<file path="config.mk">
export PLATFORM = asap7
export DESIGN_NAME = pixel_cfg_sclk_seq_flat
export DESIGN_NICKNAME = d
export VERILOG_FILES = /design/src/rtl/pixel_cfg_pkg.sv /design/src/rtl/pixel_cfg_sclk_seq_if.sv /design/src/rtl/pixel_cfg_phase_cnt.sv /design/src/rtl/pixel_cfg_sclk_seq.sv /design/src/flat_wrapper.sv
export SDC_FILE = /design/constraint.sdc
export NUM_CORES = 1
export LEC_CHECK = 0
export ABC_AREA = 0
export BUFFER_PORTS_ARGS = -buffer_cell BUFx2_ASAP7_75t_R
export CAP_MARGIN = 10
export CORE_MARGIN = 0.75
export CORE_UTILIZATION = 50
export CORNER = BC
export DETAILED_ROUTE_END_ITERATION = 8
export GPL_ROUTABILITY_DRIVEN = 1
export PLACE_DENSITY = 0.72
export SLEW_MARGIN = 25
export SYNTH_ARGS = -nofsm -noshare
export SYNTH_HDL_FRONTEND = slang
export SYNTH_SLANG_ARGS = --single-unit
</file>
<file path="constraint.sdc">
# times in ps, capacitances in fF
create_clock -name clkin -period 324 [get_ports clkin]
set_input_delay 16.2 -clock clkin [delete_from_list [all_inputs] [get_ports clkin]]
set_output_delay 16.2 -clock clkin [all_outputs]
set_load 0.5 [all_outputs]
</file>
<file path="src/rtl/pixel_cfg_pkg.sv">
// Shared types and constants for the pixel-configuration serial clock sequencer.
package pixel_cfg_pkg;

    localparam int unsigned DEF_DIV_W = 8;
    localparam int unsigned DEF_CNT_W = 16;
    localparam int unsigned DIV_MIN   = 2;

    typedef enum logic [2:0] {
        IDLE,
        LOW,
        HIGH,
        LOAD,
        DONE
    } state_e;

endpackage

</file>
<file path="src/rtl/pixel_cfg_sclk_seq_if.sv">
// Control/status bundle between the config register bank, the sequencer and the shift logic.
interface pixel_cfg_sclk_seq_if #(
    parameter int unsigned DIV_W = pixel_cfg_pkg::DEF_DIV_W,
    parameter int unsigned CNT_W = pixel_cfg_pkg::DEF_CNT_W
);
    logic             start;
    logic             abort;
    logic [DIV_W-1:0] div;
    logic [CNT_W-1:0] nbits;
    logic             busy;
    logic             sclk;
    logic             sclk_rise;
    logic             sclk_fall;
    logic             bit_adv;
    logic             load;
    logic             done;
    logic [CNT_W-1:0] bits_sent;

    modport master (
        output start, abort, div, nbits,
        input  busy, sclk, sclk_rise, sclk_fall, bit_adv, load, done, bits_sent
    );

    modport slave (
        input  start, abort, div, nbits,
        output busy, sclk, sclk_rise, sclk_fall, bit_adv, load, done, bits_sent
    );
endinterface

</file>
<file path="src/rtl/pixel_cfg_phase_cnt.sv">
// Loadable down-counter timing one phase; tc_c flags the last cycle of the loaded length.
module pixel_cfg_phase_cnt #(
    parameter int unsigned W = pixel_cfg_pkg::DEF_DIV_W
) (
    input  logic         clkin,
    input  logic         rst,
    input  logic         load,
    input  logic [W-1:0] load_val,
    output logic         tc_c
);
    logic [W-1:0] cnt_q;

    always_ff @(posedge clkin) begin
        if (rst) begin
            cnt_q <= '0;
        end else if (load) begin
            cnt_q <= load_val;
        end else if (cnt_q != '0) begin
            cnt_q <= cnt_q - W'(1);
        end
    end

    assign tc_c = (cnt_q == W'(1));
endmodule

</file>
<file path="src/rtl/pixel_cfg_sclk_seq.sv">
// Programmable sclk divider that emits gated bursts of N pulses, then a load strobe and done.
module pixel_cfg_sclk_seq
    import pixel_cfg_pkg::*;
#(
    parameter int unsigned DIV_W = DEF_DIV_W,
    parameter int unsigned CNT_W = DEF_CNT_W
) (
    input  logic                 clkin,
    input  logic                 rst,
    pixel_cfg_sclk_seq_if.slave  bus
);
    state_e           state_q, state_d;
    logic [DIV_W-1:0] d_q, d_in;
    logic [CNT_W-1:0] rem_q;
    logic [CNT_W-1:0] bits_q;
    logic             ph_load;
    logic [DIV_W-1:0] ph_val;
    logic             ph_tc_c;
    logic             accept_c;
    logic busy_q, sclk_q, rise_q, fall_q, adv_q, load_q, done_q;

    // LOW gets the odd cycle of an odd ratio.
    function automatic logic [DIV_W-1:0] lo_len(input logic [DIV_W-1:0] d);
        return (d >> 1) + DIV_W'(d[0]);
    endfunction

    function automatic logic [DIV_W-1:0] hi_len(input logic [DIV_W-1:0] d);
        return d >> 1;
    endfunction

    assign d_in     = (bus.div < DIV_W'(DIV_MIN)) ? DIV_W'(DIV_MIN) : bus.div;
    assign accept_c = (state_q == IDLE) && bus.start && !bus.abort;

    pixel_cfg_phase_cnt #(.W(DIV_W)) u_phase (
        .clkin    (clkin),
        .rst      (rst),
        .load     (ph_load),
        .load_val (ph_val),
        .tc_c     (ph_tc_c)
    );

    // Next state and phase-counter reload on every entry into a timed state.
    always_comb begin
        state_d = state_q;
        ph_load = 1'b0;
        ph_val  = '0;
        if (bus.abort) begin
            state_d = IDLE;
        end else begin
            case (state_q)
                IDLE: if (bus.start) begin
                    if (bus.nbits != '0) begin
                        state_d = LOW;
                        ph_load = 1'b1;
                        ph_val  = lo_len(d_in);
                    end else begin
                        state_d = DONE;
                    end
                end
                LOW: if (ph_tc_c) begin
                    state_d = HIGH;
                    ph_load = 1'b1;
                    ph_val  = hi_len(d_q);
                end
                HIGH: if (ph_tc_c) begin
                    ph_load = 1'b1;
                    if (rem_q == CNT_W'(1)) begin
                        state_d = LOAD;
                        ph_val  = d_q;
                    end else begin
                        state_d = LOW;
                        ph_val  = lo_len(d_q);
                    end
                end
                LOAD: if (ph_tc_c) state_d = DONE;
                DONE: state_d = IDLE;
                default: state_d = IDLE;
            endcase
        end
    end

    // State, burst bookkeeping and registered output decode of the next state.
    always_ff @(posedge clkin) begin
        if (rst) begin
            state_q <= IDLE;
            d_q     <= DIV_W'(DIV_MIN);
            rem_q   <= '0;
            bits_q  <= '0;
            busy_q  <= 1'b0;
            sclk_q  <= 1'b0;
            rise_q  <= 1'b0;
            fall_q  <= 1'b0;
            adv_q   <= 1'b0;
            load_q  <= 1'b0;
            done_q  <= 1'b0;
        end else begin
            state_q <= state_d;
            if (accept_c) begin
                d_q    <= d_in;
                rem_q  <= bus.nbits;
                bits_q <= '0;
            end else begin
                if (state_q == HIGH && state_d == LOW) rem_q <= rem_q - CNT_W'(1);
                if (state_q != HIGH && state_d == HIGH) bits_q <= bits_q + CNT_W'(1);
            end
            busy_q <= (state_d inside {LOW, HIGH, LOAD});
            sclk_q <= (state_d == HIGH);
            rise_q <= (state_q != HIGH) && (state_d == HIGH);
            fall_q <= (state_q == HIGH) && (state_d inside {LOW, LOAD});
            adv_q  <= (state_q == HIGH) && (state_d == LOW);
            load_q <= (state_d == LOAD);
            done_q <= (state_d == DONE);
        end
    end

    assign bus.busy      = busy_q;
    assign bus.sclk      = sclk_q;
    assign bus.sclk_rise = rise_q;
    assign bus.sclk_fall = fall_q;
    assign bus.bit_adv   = adv_q;
    assign bus.load      = load_q;
    assign bus.done      = done_q;
    assign bus.bits_sent = bits_q;
endmodule

</file>
<file path="src/flat_wrapper.sv">
// flat-port wrapper written by rule: the top's interface ports become plain ports
module pixel_cfg_sclk_seq_flat import pixel_cfg_pkg::*;
#(
    parameter int unsigned DIV_W = DEF_DIV_W,
    parameter int unsigned CNT_W = DEF_CNT_W
)
  (clkin, rst, bus_start, bus_abort, bus_div, bus_nbits, bus_busy, bus_sclk, bus_sclk_rise, bus_sclk_fall, bus_bit_adv, bus_load, bus_done, bus_bits_sent);
  pixel_cfg_sclk_seq_if #(.DIV_W(DIV_W), .CNT_W(CNT_W)) bus_i ();
  input  logic clkin;
  input  logic rst;
  input wire logic [$bits(bus_i.start)-1:0] bus_start;
  input wire logic [$bits(bus_i.abort)-1:0] bus_abort;
  input wire logic [$bits(bus_i.div)-1:0] bus_div;
  input wire logic [$bits(bus_i.nbits)-1:0] bus_nbits;
  output wire logic [$bits(bus_i.busy)-1:0] bus_busy;
  output wire logic [$bits(bus_i.sclk)-1:0] bus_sclk;
  output wire logic [$bits(bus_i.sclk_rise)-1:0] bus_sclk_rise;
  output wire logic [$bits(bus_i.sclk_fall)-1:0] bus_sclk_fall;
  output wire logic [$bits(bus_i.bit_adv)-1:0] bus_bit_adv;
  output wire logic [$bits(bus_i.load)-1:0] bus_load;
  output wire logic [$bits(bus_i.done)-1:0] bus_done;
  output wire logic [$bits(bus_i.bits_sent)-1:0] bus_bits_sent;
  assign bus_i.start = bus_start;
  assign bus_i.abort = bus_abort;
  assign bus_i.div = bus_div;
  assign bus_i.nbits = bus_nbits;
  assign bus_busy = bus_i.busy;
  assign bus_sclk = bus_i.sclk;
  assign bus_sclk_rise = bus_i.sclk_rise;
  assign bus_sclk_fall = bus_i.sclk_fall;
  assign bus_bit_adv = bus_i.bit_adv;
  assign bus_load = bus_i.load;
  assign bus_done = bus_i.done;
  assign bus_bits_sent = bus_i.bits_sent;
  pixel_cfg_sclk_seq #(.DIV_W(DIV_W), .CNT_W(CNT_W)) u_core (.clkin(clkin), .rst(rst), .bus(bus_i));
endmodule
</file>
-- After elaboration in Yosys (flattened, before gate mapping)
Cells that the tools add are included.
- register bits after elaboration: 58
- output and inout bits: 23
- logic and storage cells: 68
- add/sub/neg operators: 5
- order comparisons: 1
- eq/ne operators: 10
- mux-type cells: 25
- reductions and logical operators: 15
- operator list (kind ; count):
    8-bit 2-to-1 mux ; 8
    16-bit 2-to-1 mux ; 2
    8-bit case mux with 3 select lines ; 1
    3-bit 2-to-1 mux ; 6
    16-bit by 1-bit adder with 16-bit output, second input constant ; 1
    7-bit by 1-bit adder with 8-bit output ; 2
    16-bit by 1-bit == test with 1-bit output, second input constant ; 1
    16-bit nonzero test ; 1
    16-bit by 1-bit subtractor with 16-bit output, second input constant ; 1
    3-bit by 2-bit == test with 1-bit output, second input constant ; 4
    3-bit case mux with 4 select lines ; 1
    8-bit by 1-bit == test with 1-bit output, second input constant ; 1
    8-bit by 2-bit < comparator with 1-bit output, second input constant ; 1
    8-bit nonzero test ; 1
    8-bit by 1-bit subtractor with 8-bit output, second input constant ; 1
    7-bit 2-to-1 mux ; 1
    3-bit by 1-bit == test with 1-bit output, second input constant ; 2
    2-bit nonzero test ; 3
    1-bit logical AND ; 5
    1-bit 2-to-1 mux ; 4
    2-bit OR reduction ; 2
    3-bit == test, second input constant ; 1
    3-bit zero test ; 1
    3-bit by 2-bit inequality test with 1-bit output, second input constant ; 1
    4 further kinds ; 4

-- Logic depth before layout (Yosys ltp)
Gate-level depths: netlist of run 1.
- depth in word-level cells: 9
- gate-level depth with buffers: 9
- mapped depth without buffers: 6

-- Modules after synthesis
A second synthesis of run 1 with hierarchy kept.
- cells, all modules: 451
- area, all modules: 54.996 µm²
- modules (own cells, without submodules) (module ; times used ; cells each ; area an instance (µm²)):
    pixel_cfg_sclk_seq ; 1 ; 396 ; 47.895
    pixel_cfg_phase_cnt ; 1 ; 55 ; 7.100

-- Worst setup path after synthesis of run 1
OpenSTA, ideal clock, no wires.
- path type: reg2reg
- start: reg u_core.u_phase.cnt_q[1]
- end: reg u_core.rem_q[14]
- library setup time: 15.0 ps
- arrival time: 208.8 ps
- required time: 309.0 ps
- setup slack: 100.1 ps
- stages on the path, launching flop included: 8
- buffers on the path: 1
- clock period less this slack: 223.9 ps
- path through: DFFHQNx1 -> AND4x1 -> AND5x2 -> OA211x2 -> BUFx6f -> AND3x4 -> AO32x1 -> OA21x2
- word-level cells in the longest chain between the ends: 7
- ends and longest elaborated chain (item ; line ; text):
    start, declared ; pixel_cfg_phase_cnt.sv:11 ; logic [W-1:0] cnt_q;
    start signal, assigned ; pixel_cfg_phase_cnt.sv:17 ; cnt_q <= load_val;
    start signal, assigned ; pixel_cfg_phase_cnt.sv:19 ; cnt_q <= cnt_q - W'(1);
    8-bit by 1-bit == test with 1-bit output (*) ; pixel_cfg_phase_cnt.sv:23 ; assign tc_c = (cnt_q == W'(1));
    3-bit 2-to-1 mux, on equally long branches ; pixel_cfg_sclk_seq.sv:75, pixel_cfg_sclk_seq.sv:60, pixel_cfg_sclk_seq.sv:65 ;
    3-bit case mux with 4 select lines (*) ; pixel_cfg_sclk_seq.sv:50 ; case (state_q)
    3-bit 2-to-1 mux (*) ; pixel_cfg_sclk_seq.sv:47 ; if (bus.abort) begin
    3-bit by 1-bit == test with 1-bit output (*) ; pixel_cfg_sclk_seq.sv:103 ; if (state_q == HIGH && state_d == LOW) rem_q <= rem_q - CNT_W'(1);
    1-bit logical AND (*) ; pixel_cfg_sclk_seq.sv:103 ;
    2-bit nonzero test (no line) (*) ; n/a ;
    end signal, assigned ; pixel_cfg_sclk_seq.sv:100 ; rem_q <= bus.nbits;
    end signal, assigned ; pixel_cfg_sclk_seq.sv:103 ;
    end, declared ; pixel_cfg_sclk_seq.sv:14 ; logic [CNT_W-1:0] rem_q;
Mark *: on every way between the ends. The rest lies on a longest branch, timed or not.
A chain may end at the register's enable or synchronous reset.

-- Worst setup path in the final report of run 1
- start: reg u_core.u_phase.cnt_q[1]
- end: reg u_core.rem_q[15]
Same word-level chain as after synthesis.

==> impl_metrics.ini, run 1 <==
[run_status]
status = complete, no violations

[sta]
final-max-slew-violation-count = 0
timing.final.crit_share = 0.821
finalHoldViolations = 0
timing.final.setup_violations = 0
skew_ps = 3.93
tightest_slew_ps = 130
period_minus_slack_ps = 266
rsz0062_at_grt = no
max_freq_mhz = 3760
tns_ps = 0
slew_headroom = 0.593

[die]
core_area_um2 = 101
rows = 37
die_x_um = 11.7
fp.dieH_um = 11.7
die_area_um2 = 136
io_pins = 51
start_util = 0.509

[critical_path]
worstSetupStartpointType = flop
worst-setup-path-type = reg -> reg
cp.arrival_ps = 305
slowest_stage = AND5x2
critPathMaxFanout = 18
path_cells = AND4x1 > AND5x2 > OA211x2 > AND3x4 > AOI22x1 > OAI21x1 > BUFx2
cp.required_ps = 363
slowest_delay_ps = 53
end_kind = flop

[placement]
dpl.hpwl_um = 738
routabilityCongestion = 0.540
portBuffers = 50

[power_and_ir_drop]
ir_drop_mv = 3.56
p_leak_nw = 38.2
powerDensity_mw_per_mm2 = 11700

[grt]
grt_pass1_wl_um = 1710
groute.usage.overall = 0.0956
first_global_vias = 3863
globalRouteOverflowTotal = 0
grt_max_degree = 28

[cts]
hold_buffers = 34
cts_tree = done
worstSkewPairLatency_ps = 46
post_cts_resized = 0
clock_sinks = 57
cts_buffer_depth = 2
clk_pin_slew_ps = 24
root_buffer = BUFx2
cts_buffers = 9
cts_setup_buffers = 0
cts.htree.levels = 3

[route]
vias = 4105
drc_errors = 0
viasPerCell = 7.19
initialDrtViolationCount = 85
m2_length_um = 405
ant_nets = 0
route.m4.wl_um = 98
routed_wl_um = 1020
wl_per_cell_um = 1.78
first_pass_iters = 4
m3_wirelength_um = 490

[logic_synthesis]
yosysUniqueCellTypes = 40
syn_nets = 440
syn_area_per_cell_um2 = 0.125
syn_area_um2 = 51.6
ys_ff_latch = 57
synthCells = 412
ys_seq_area_frac = 0.322
yosys_warnings = 1

[layout]
syn2layout_area_growth_pct = 15.9
drive_above_1_share = 0.406
final_util = 0.589
layout.nets = 520
n_antenna_cell = 0

[job]
cap_viol_max_count = 0

[hold_path]
hold_path_class = in -> reg
power by group:
part / leakage (nW) / total (W) / switching (W) / internal [W]
clock network: 0.978 / 0.000181 / 0.000112 / 0.0000694
logic: 27.9 / 0.000199 / 0.0000940 / 0.000105
registers: 9.28 / 0.000319 / 0.0000258 / 0.000294
total: 38.2 / 0.000699 / 0.000232 / 0.000468
logic make-up (layout without fill, tap and decap cells):
logic type,after synthesis,in the layout,share of synthesized area
flops,57,57,0.322
simple gates,165,165,0.312
xor+xnor,18,18,0.0565
compound gates,108,108,0.238
buf+inv,64,149,0.0718
worst max-delay path, delay by kind of cell, from the launching register on:
kind	cells	cell delay [ps]
buffers and inverters	1	15
AOI/OAI and AO/OA	3	72
and+or+nand+nor	3	113
DFF	1	52
layout by cell type, fill, tap and decap left out, drive strengths merged, types with 12 or more instances in the layout:
master and n:
AND2 24, AND3 38, AND4 14, AO21 23
BUF 96, DFFHQN 57, INV 53, NAND2 26
OA21 21, OA211 20, OAI21 13, OR3 20
OR4 12, XNOR2 12
through the flow:
stage / setup WS (ps) / std cells / total power (W) / hold slack, ps / cell area, µm²
detailed placement: 58.4 / 520 / 0.000517 / 34.1 / 55.8
finish: 57.9 / 571 / 0.000699 / 4.31 / 59.8
CTS: 58.8 / 570 / 0.000700 / 0.834 / 59.7
global route: 45.4 / 571 / 0.000722 / 1.86 / 59.8
global placement: 61.8 / 520 / 0.000516 / 34.0 / 55.8
floorplan: 100 / 412 / 0.000494 / 18.7 / 51.6
sequential cells by signal, indices dropped and copies added, names as in the netlist:
| register | cells |
|---|---|
| u_core.bus.sclk_fall | 1 |
| u_core.d_q | 8 |
| u_core.bus.sclk_rise | 1 |
| u_core.state_q | 3 |
| u_core.bus.bits_sent | 16 |
| u_core.bus.busy | 1 |
| u_core.u_phase.cnt_q | 8 |
| u_core.bus.bit_adv | 1 |
| u_core.bus.sclk | 1 |
| u_core.bus.load | 1 |
| u_core.rem_q | 16 |
Yosys cell counts, drive strengths merged:
master | number | area (µm²)
AOI22 | 2 | 0.292
AO33 | 2 | 0.292
AOI221 | 1 | 0.204
BUF | 17 | 1.65
AO21 | 23 | 2.04
AOI211 | 4 | 0.700
AO32 | 9 | 1.05
XNOR2 | 12 | 1.95
OA211 | 20 | 2.33
OAI21 | 13 | 1.52
AND4 | 14 | 1.44
AOI21 | 10 | 1.17
AND3 | 38 | 3.48
AND5 | 6 | 0.875
NAND3 | 3 | 0.481
NOR2 | 10 | 0.875
AO221 | 2 | 0.292
OR5 | 7 | 0.816
AO31 | 1 | 0.233
DFFHQN | 57 | 16.6
OR3 | 20 | 1.75
OR2 | 5 | 0.525
NAND2 | 26 | 2.39
XOR2 | 6 | 0.962
OA21 | 21 | 2.14
AND2 | 24 | 2.22
OR4 | 12 | 1.24
INV | 47 | 2.06
path summary, 6_finish.rpt:
| path | start | endpoint | slack (ps) | depth (start not counted) |
|---|---|---|---|---|
| max reg2reg | u_core.u_phase.cnt_q[1] | u_core.rem_q[15] | 58 | 7 |
| min reg2reg | u_core.d_q[1] | u_core.d_q[1] | 46 | 1 |
| max | u_core.u_phase.cnt_q[1] | u_core.rem_q[15] | 58 | 7 |
| min | bus_div[3] | u_core.d_q[3] | 4 | 3 |
routing by layer:
| layer | GRT usage | share of wire | vias to the layer above |
|---|---|---|---|
| M2 | 0.219 | 0.40 | 2185 |
| M5 | 0.0288 | 0.023 | 0 |
| M3 | 0.189 | 0.48 | 235 |
| M7 | 0 | 0 | - |
| M1 | - | - | 1649 |
| M6 | 0 | 0 | 0 |
| M4 | 0.0305 | 0.096 | 36 |
layout make-up:
class / count / area (µm²)
Clock buffer: 10 / 0.889
Clock inverter: 6 / 0.496
Fill cell: 554 / 41.6
Inverter: 47 / 2.06
Multi-Input combinational cell: 291 / 31.3
Sequential cell: 57 / 16.6
Tap cell: 74 / 2.16
Timing Repair Buffer: 86 / 6.28
No activity file was read; power rests on OpenSTA's default activity.
==> run 2: changes to the inputs <==
Settings changed: PLACE_DENSITY 0.72 to 0.75.
Clock period 324 ps to 237 ps, I/O delays scaled along.
==> run 2 against run 1 <==
Effect of this change: utilization rose by 3.6 points; power up 51%; cell area increased by 6.0%; hold slack worse by 2.3 ps; clock-buffer cell count increased by 2; flip-flop and latch count unchanged; via count rose by 4.6%; sequential power grew 33%; non-clock buffer count increased by 36; clock power up 72%; setup slack lost 50 ps; critical endpoint is now u_core.rem_q[8].
==> impl_metrics.ini, run 2 (synthesized netlist as in run 1, its figures left out) <==
[critical_path]
critPathMaxFanout = 11
end_kind = flop
cp.arrival_ps = 268
worstSetupStartpointType = flop
cp.required_ps = 276
worst-setup-path-type = reg -> reg

[layout]
seq_area_um2 = 16.6
postLayoutCellArea_um2 = 63.4
layout.nets = 556
multi_input_area_um2 = 31.3
drive_above_1_share = 0.447
layout_common_cells = BUFx2 (104), DFFHQNx1 (57), INVx1 (47)
nFillCells = 530
n_antenna_cell = 0
syn2layout_area_growth_pct = 22.8
final_common_cell = BUFx2

[hold_path]
hold_path_class = in -> reg

[placement]
placed_area_um2 = 58.0
portBuffers = 50
dpl.hpwl_um = 799
routabilityCongestion = 0.593

[die]
die_x_um = 11.7
rows = 37
io_pins = 51
die_area_um2 = 136
core_area_um2 = 101
start_util = 0.509
fp.dieH_um = 11.7

[sta]
rsz0062_at_grt = no
tns_ps = 0
timing.final.crit_share = 0.966
period_minus_slack_ps = 229
skew_ps = 4.04
tightest_slew_ps = 56.1
timing.final.setup_violations = 0
finalHoldViolations = 0
slew_headroom = 0.825
final-max-slew-violation-count = 0
max_freq_mhz = 4370

[job]
cap_viol_max_count = 0

[route]
m3_wirelength_um = 558
drc_errors = 0
vias = 4293
route.m4.wl_um = 84
first_pass_iters = 3
m2_length_um = 403
ant_nets = 0
wl_per_cell_um = 1.79
initialDrtViolationCount = 107
routed_wl_um = 1080
viasPerCell = 7.07

[power_and_ir_drop]
ir_drop_mv = 6.30
p_leak_nw = 42.1
p_total_w = 0.00105
powerDensity_mw_per_mm2 = 16600

[grt]
grt_max_degree = 26
first_global_vias = 3945
grt_pass1_wl_um = 1760
globalRouteOverflowTotal = 0
groute.usage.overall = 0.0984

[cts]
cts_buffer_depth = 2
worstSkewPairLatency_ps = 46
clock_sinks = 57
clk_pin_slew_ps = 24
cts_buffers = 9
cts_tree = done
cts.htree.levels = 3
root_buffer = BUFx2

[run_status]
status = complete, no violations
[run 2: changes by cell type in the layout (fill, tap and decap cells not counted)]
cell | previous run | this run
BUFx4f | 0 | 1
BUFx2 | 94 | 104
INVx3 | 4 | 2
BUFx6f | 0 | 3
INVx5 | 2 | 1
INVx6 | 0 | 1
BUFx24 | 0 | 1
BUFx3 | 1 | 24
[run 2: power by group]
part           internal, W  switching, W
combinational     0.000169      0.000150
clock             0.000157      0.000154
sequential        0.000401     0.0000230
total             0.000727      0.000327
[run 2: area by class of cell]
| class | count | area share |
|---|---|---|
| flip-flops and latches | 57 | 0.262 |
| multi-input cells | 291 | 0.493 |
| clock buffers | 12 | 0.0228 |
| well taps | 74 | 0.0340 |
| repair buffers | 122 | 0.149 |
| inverters | 47 | 0.0324 |
| clock inverters | 4 | 0.00575 |
[run 2: repair_timing]
action                                 CTS  global route
hold buffers                            38             7
setup endpoints to repair                0             4
gates resized for setup                  0             4
setup buffers                            0             2
endpoints found under the hold margin   22             7
[run 2: final timing paths]
kind	startpoint	to	slack (ps)	cells past startpoint
worst min register to register	u_core.bus.bits_sent[12]	u_core.bus.bits_sent[13]	49	2
worst max-delay path	u_core.u_phase.cnt_q[4]	u_core.rem_q[8]	8	9
worst min-delay path	bus_abort	u_core.bus.sclk_fall	2	3
worst max register to register	u_core.u_phase.cnt_q[4]	u_core.rem_q[8]	8	9
[run 2: routing by layer]
metal / up-vias / part of all wire / GRT usage
M1: 1721 / - / -
M2: 2269 / 0.37 / 0.215
M3: 245 / 0.51 / 0.204
M4: 56 / 0.077 / 0.0260
M5: 2 / 0.033 / 0.0334
M6: 0 / 0.00092 / 0
M7: - / 0 / 0
[run 2: worst max-delay path, cell delays in order, from the launching register on]
cell and delay [ps]:
DFFHQNx1 43, AND4x1 25, AND5x2 33, BUFx6f 18, OA211x2 32, BUFx6f 20
NAND2x1 7, AO21x1 16, AOI21x1 9, BUFx2 15
[run 2: stage by stage]
step            util  cells  hold slack (ps)  worst slack (ps)
2_1_floorplan      -    412             14.3              13.1
3_3_place_gp   0.572    544             30.0              14.8
3_5_place_dp   0.572    544             30.4              12.6
4_1_cts        0.617    598           0.0637              5.59
5_1_grt        0.625    607            0.889             0.726
6_report       0.625    607             2.00              8.03
==> run 3: changes to the inputs <==
Settings changed: ABC_CLOCK_PERIOD_IN_PS set to 237, PLACE_DENSITY 0.75 to unset, PLACE_DENSITY_LB_ADDON set to 0.2.
==> run 3 against run 2 <==
Effect of this change: clock-buffer cell count did not move; clock skew rose by 0.61 ps; flip-flop and latch count did not move; cell count fell by 0.33%; critical path depth fell by 2; maximum frequency rose by 1.2%; die area did not move; critical path type unchanged; non-clock buffer count fell by 1; first-iteration DRC count fell by 36%.
==> impl_metrics.ini, run 3 (synthesized netlist as in run 1, its figures left out) <==
[run_status]
status = complete, no violations

[cts]
root_buffer = BUFx2
cts_tree = done
cts_buffer_depth = 2
clock_sinks = 57
cts.htree.levels = 3
worstSkewPairLatency_ps = 46
post_cts_resized = 0
cts_buffers = 9
clk_pin_slew_ps = 24

[route]
viasPerCell = 7.06
routed_wl_um = 1090
wl_per_cell_um = 1.80
initialDrtViolationCount = 69
vias = 4273
first_pass_iters = 4
drc_errors = 0
ant_nets = 0

[sta]
max_freq_mhz = 4420
tns_ps = 0
timing.final.setup_violations = 0
skew_ps = 4.65
finalHoldViolations = 0
timing.final.crit_share = 0.955
final-max-slew-violation-count = 0
period_minus_slack_ps = 226
slew_headroom = 0.780
rsz0062_at_grt = no
tightest_slew_ps = 70.3

[die]
die_area_um2 = 136
fp.dieH_um = 11.7
die_x_um = 11.7
start_util = 0.509
io_pins = 51
core_area_um2 = 101
rows = 37

[layout]
nFillCells = 545
multi_input_area_um2 = 31.3
final_common_cell = BUFx2
syn2layout_area_growth_pct = 22.4
drive_above_1_share = 0.444
n_antenna_cell = 0
final_util = 0.623
layout_common_cells = BUFx2 (104), DFFHQNx1 (57), INVx1 (47)
seq_area_um2 = 16.6
layout.nets = 555

[power_and_ir_drop]
ir_drop_mv = 5.16
p_leak_nw = 41.9
powerDensity_mw_per_mm2 = 16500

[critical_path]
worst-setup-path-type = reg -> reg
end_kind = flop
critPathMaxFanout = 10
cp.required_ps = 275
cp.arrival_ps = 265
worstSetupStartpointType = flop

[grt]
groute.usage.overall = 0.0987
grt_max_degree = 18
first_global_vias = 3941
grt_pass1_wl_um = 1740
globalRouteOverflowTotal = 0

[placement]
routabilityCongestion = 0.551
dpl.hpwl_um = 798
portBuffers = 50

[hold_path]
hold_path_class = in -> reg

[job]
cap_viol_max_count = 0
run 3: layout make-up:
type | count | share of cell area
Clock buffer | 12 | 0.0222
Clock inverter | 3 | 0.00393
Multi-Input combinational cell | 291 | 0.495
Inverter | 47 | 0.0326
Sequential cell | 57 | 0.263
Timing Repair Buffer | 121 | 0.149
Tap cell | 74 | 0.0342
run 3: power breakdown:
group          internal [W]  total [W]  switching [W]
clock              0.000148   0.000292       0.000144
combinational      0.000174   0.000323       0.000149
sequential         0.000401   0.000424      0.0000227
total              0.000723    0.00104       0.000316
run 3: final timing paths:
check | start | end | slack, ps | cells past startpoint
setup / recovery | u_core.u_phase.cnt_q[4] | u_core.bus.bits_sent[15] | 11 | 7
hold / removal | bus_div[2] | u_core.d_q[2] | 3 | 3
setup reg to reg | u_core.u_phase.cnt_q[4] | u_core.bus.bits_sent[15] | 11 | 7
hold reg to reg | u_core.d_q[1] | u_core.d_q[1] | 47 | 1
run 3: routing by layer:
layer	routed length (µm)	up-vias	share of wire	track usage
M1	-	1717	-	-
M2	440	2295	0.40	0.230
M3	532	213	0.49	0.194
M4	83	48	0.076	0.0254
M5	31	0	0.028	0.0316
M6	0	0	0	0
M7	0	-	0	0
run 3: timing repair:
action,CTS,global route
endpoints found under the setup margin,0,4
setup buffers,0,4
hold buffers,39,5
hold endpoints to repair,23,5
run 3: critical path, stage by stage, from the launching register on:
cell	delay [ps]
DFFHQNx1	42
AND4x1	25
AND5x2	38
BUFx6f	20
NAND2x2	7
OR4x2	39
OR5x1	36
NAND2x1	9
run 3: stage by stage:
stage,instances,hold slack (ps),cell area (µm²),setup slack (ps),total power (W)
finish,605,3.02,63.1,10.7,0.00104
global route,605,0.270,63.1,5.71,0.00107
CTS,596,0.0454,62.4,4.70,0.00103
detailed placement,542,30.4,57.9,13.0,0.000733
global placement,542,29.9,57.9,13.9,0.000731
floorplan,412,14.3,51.6,13.1,0.000676
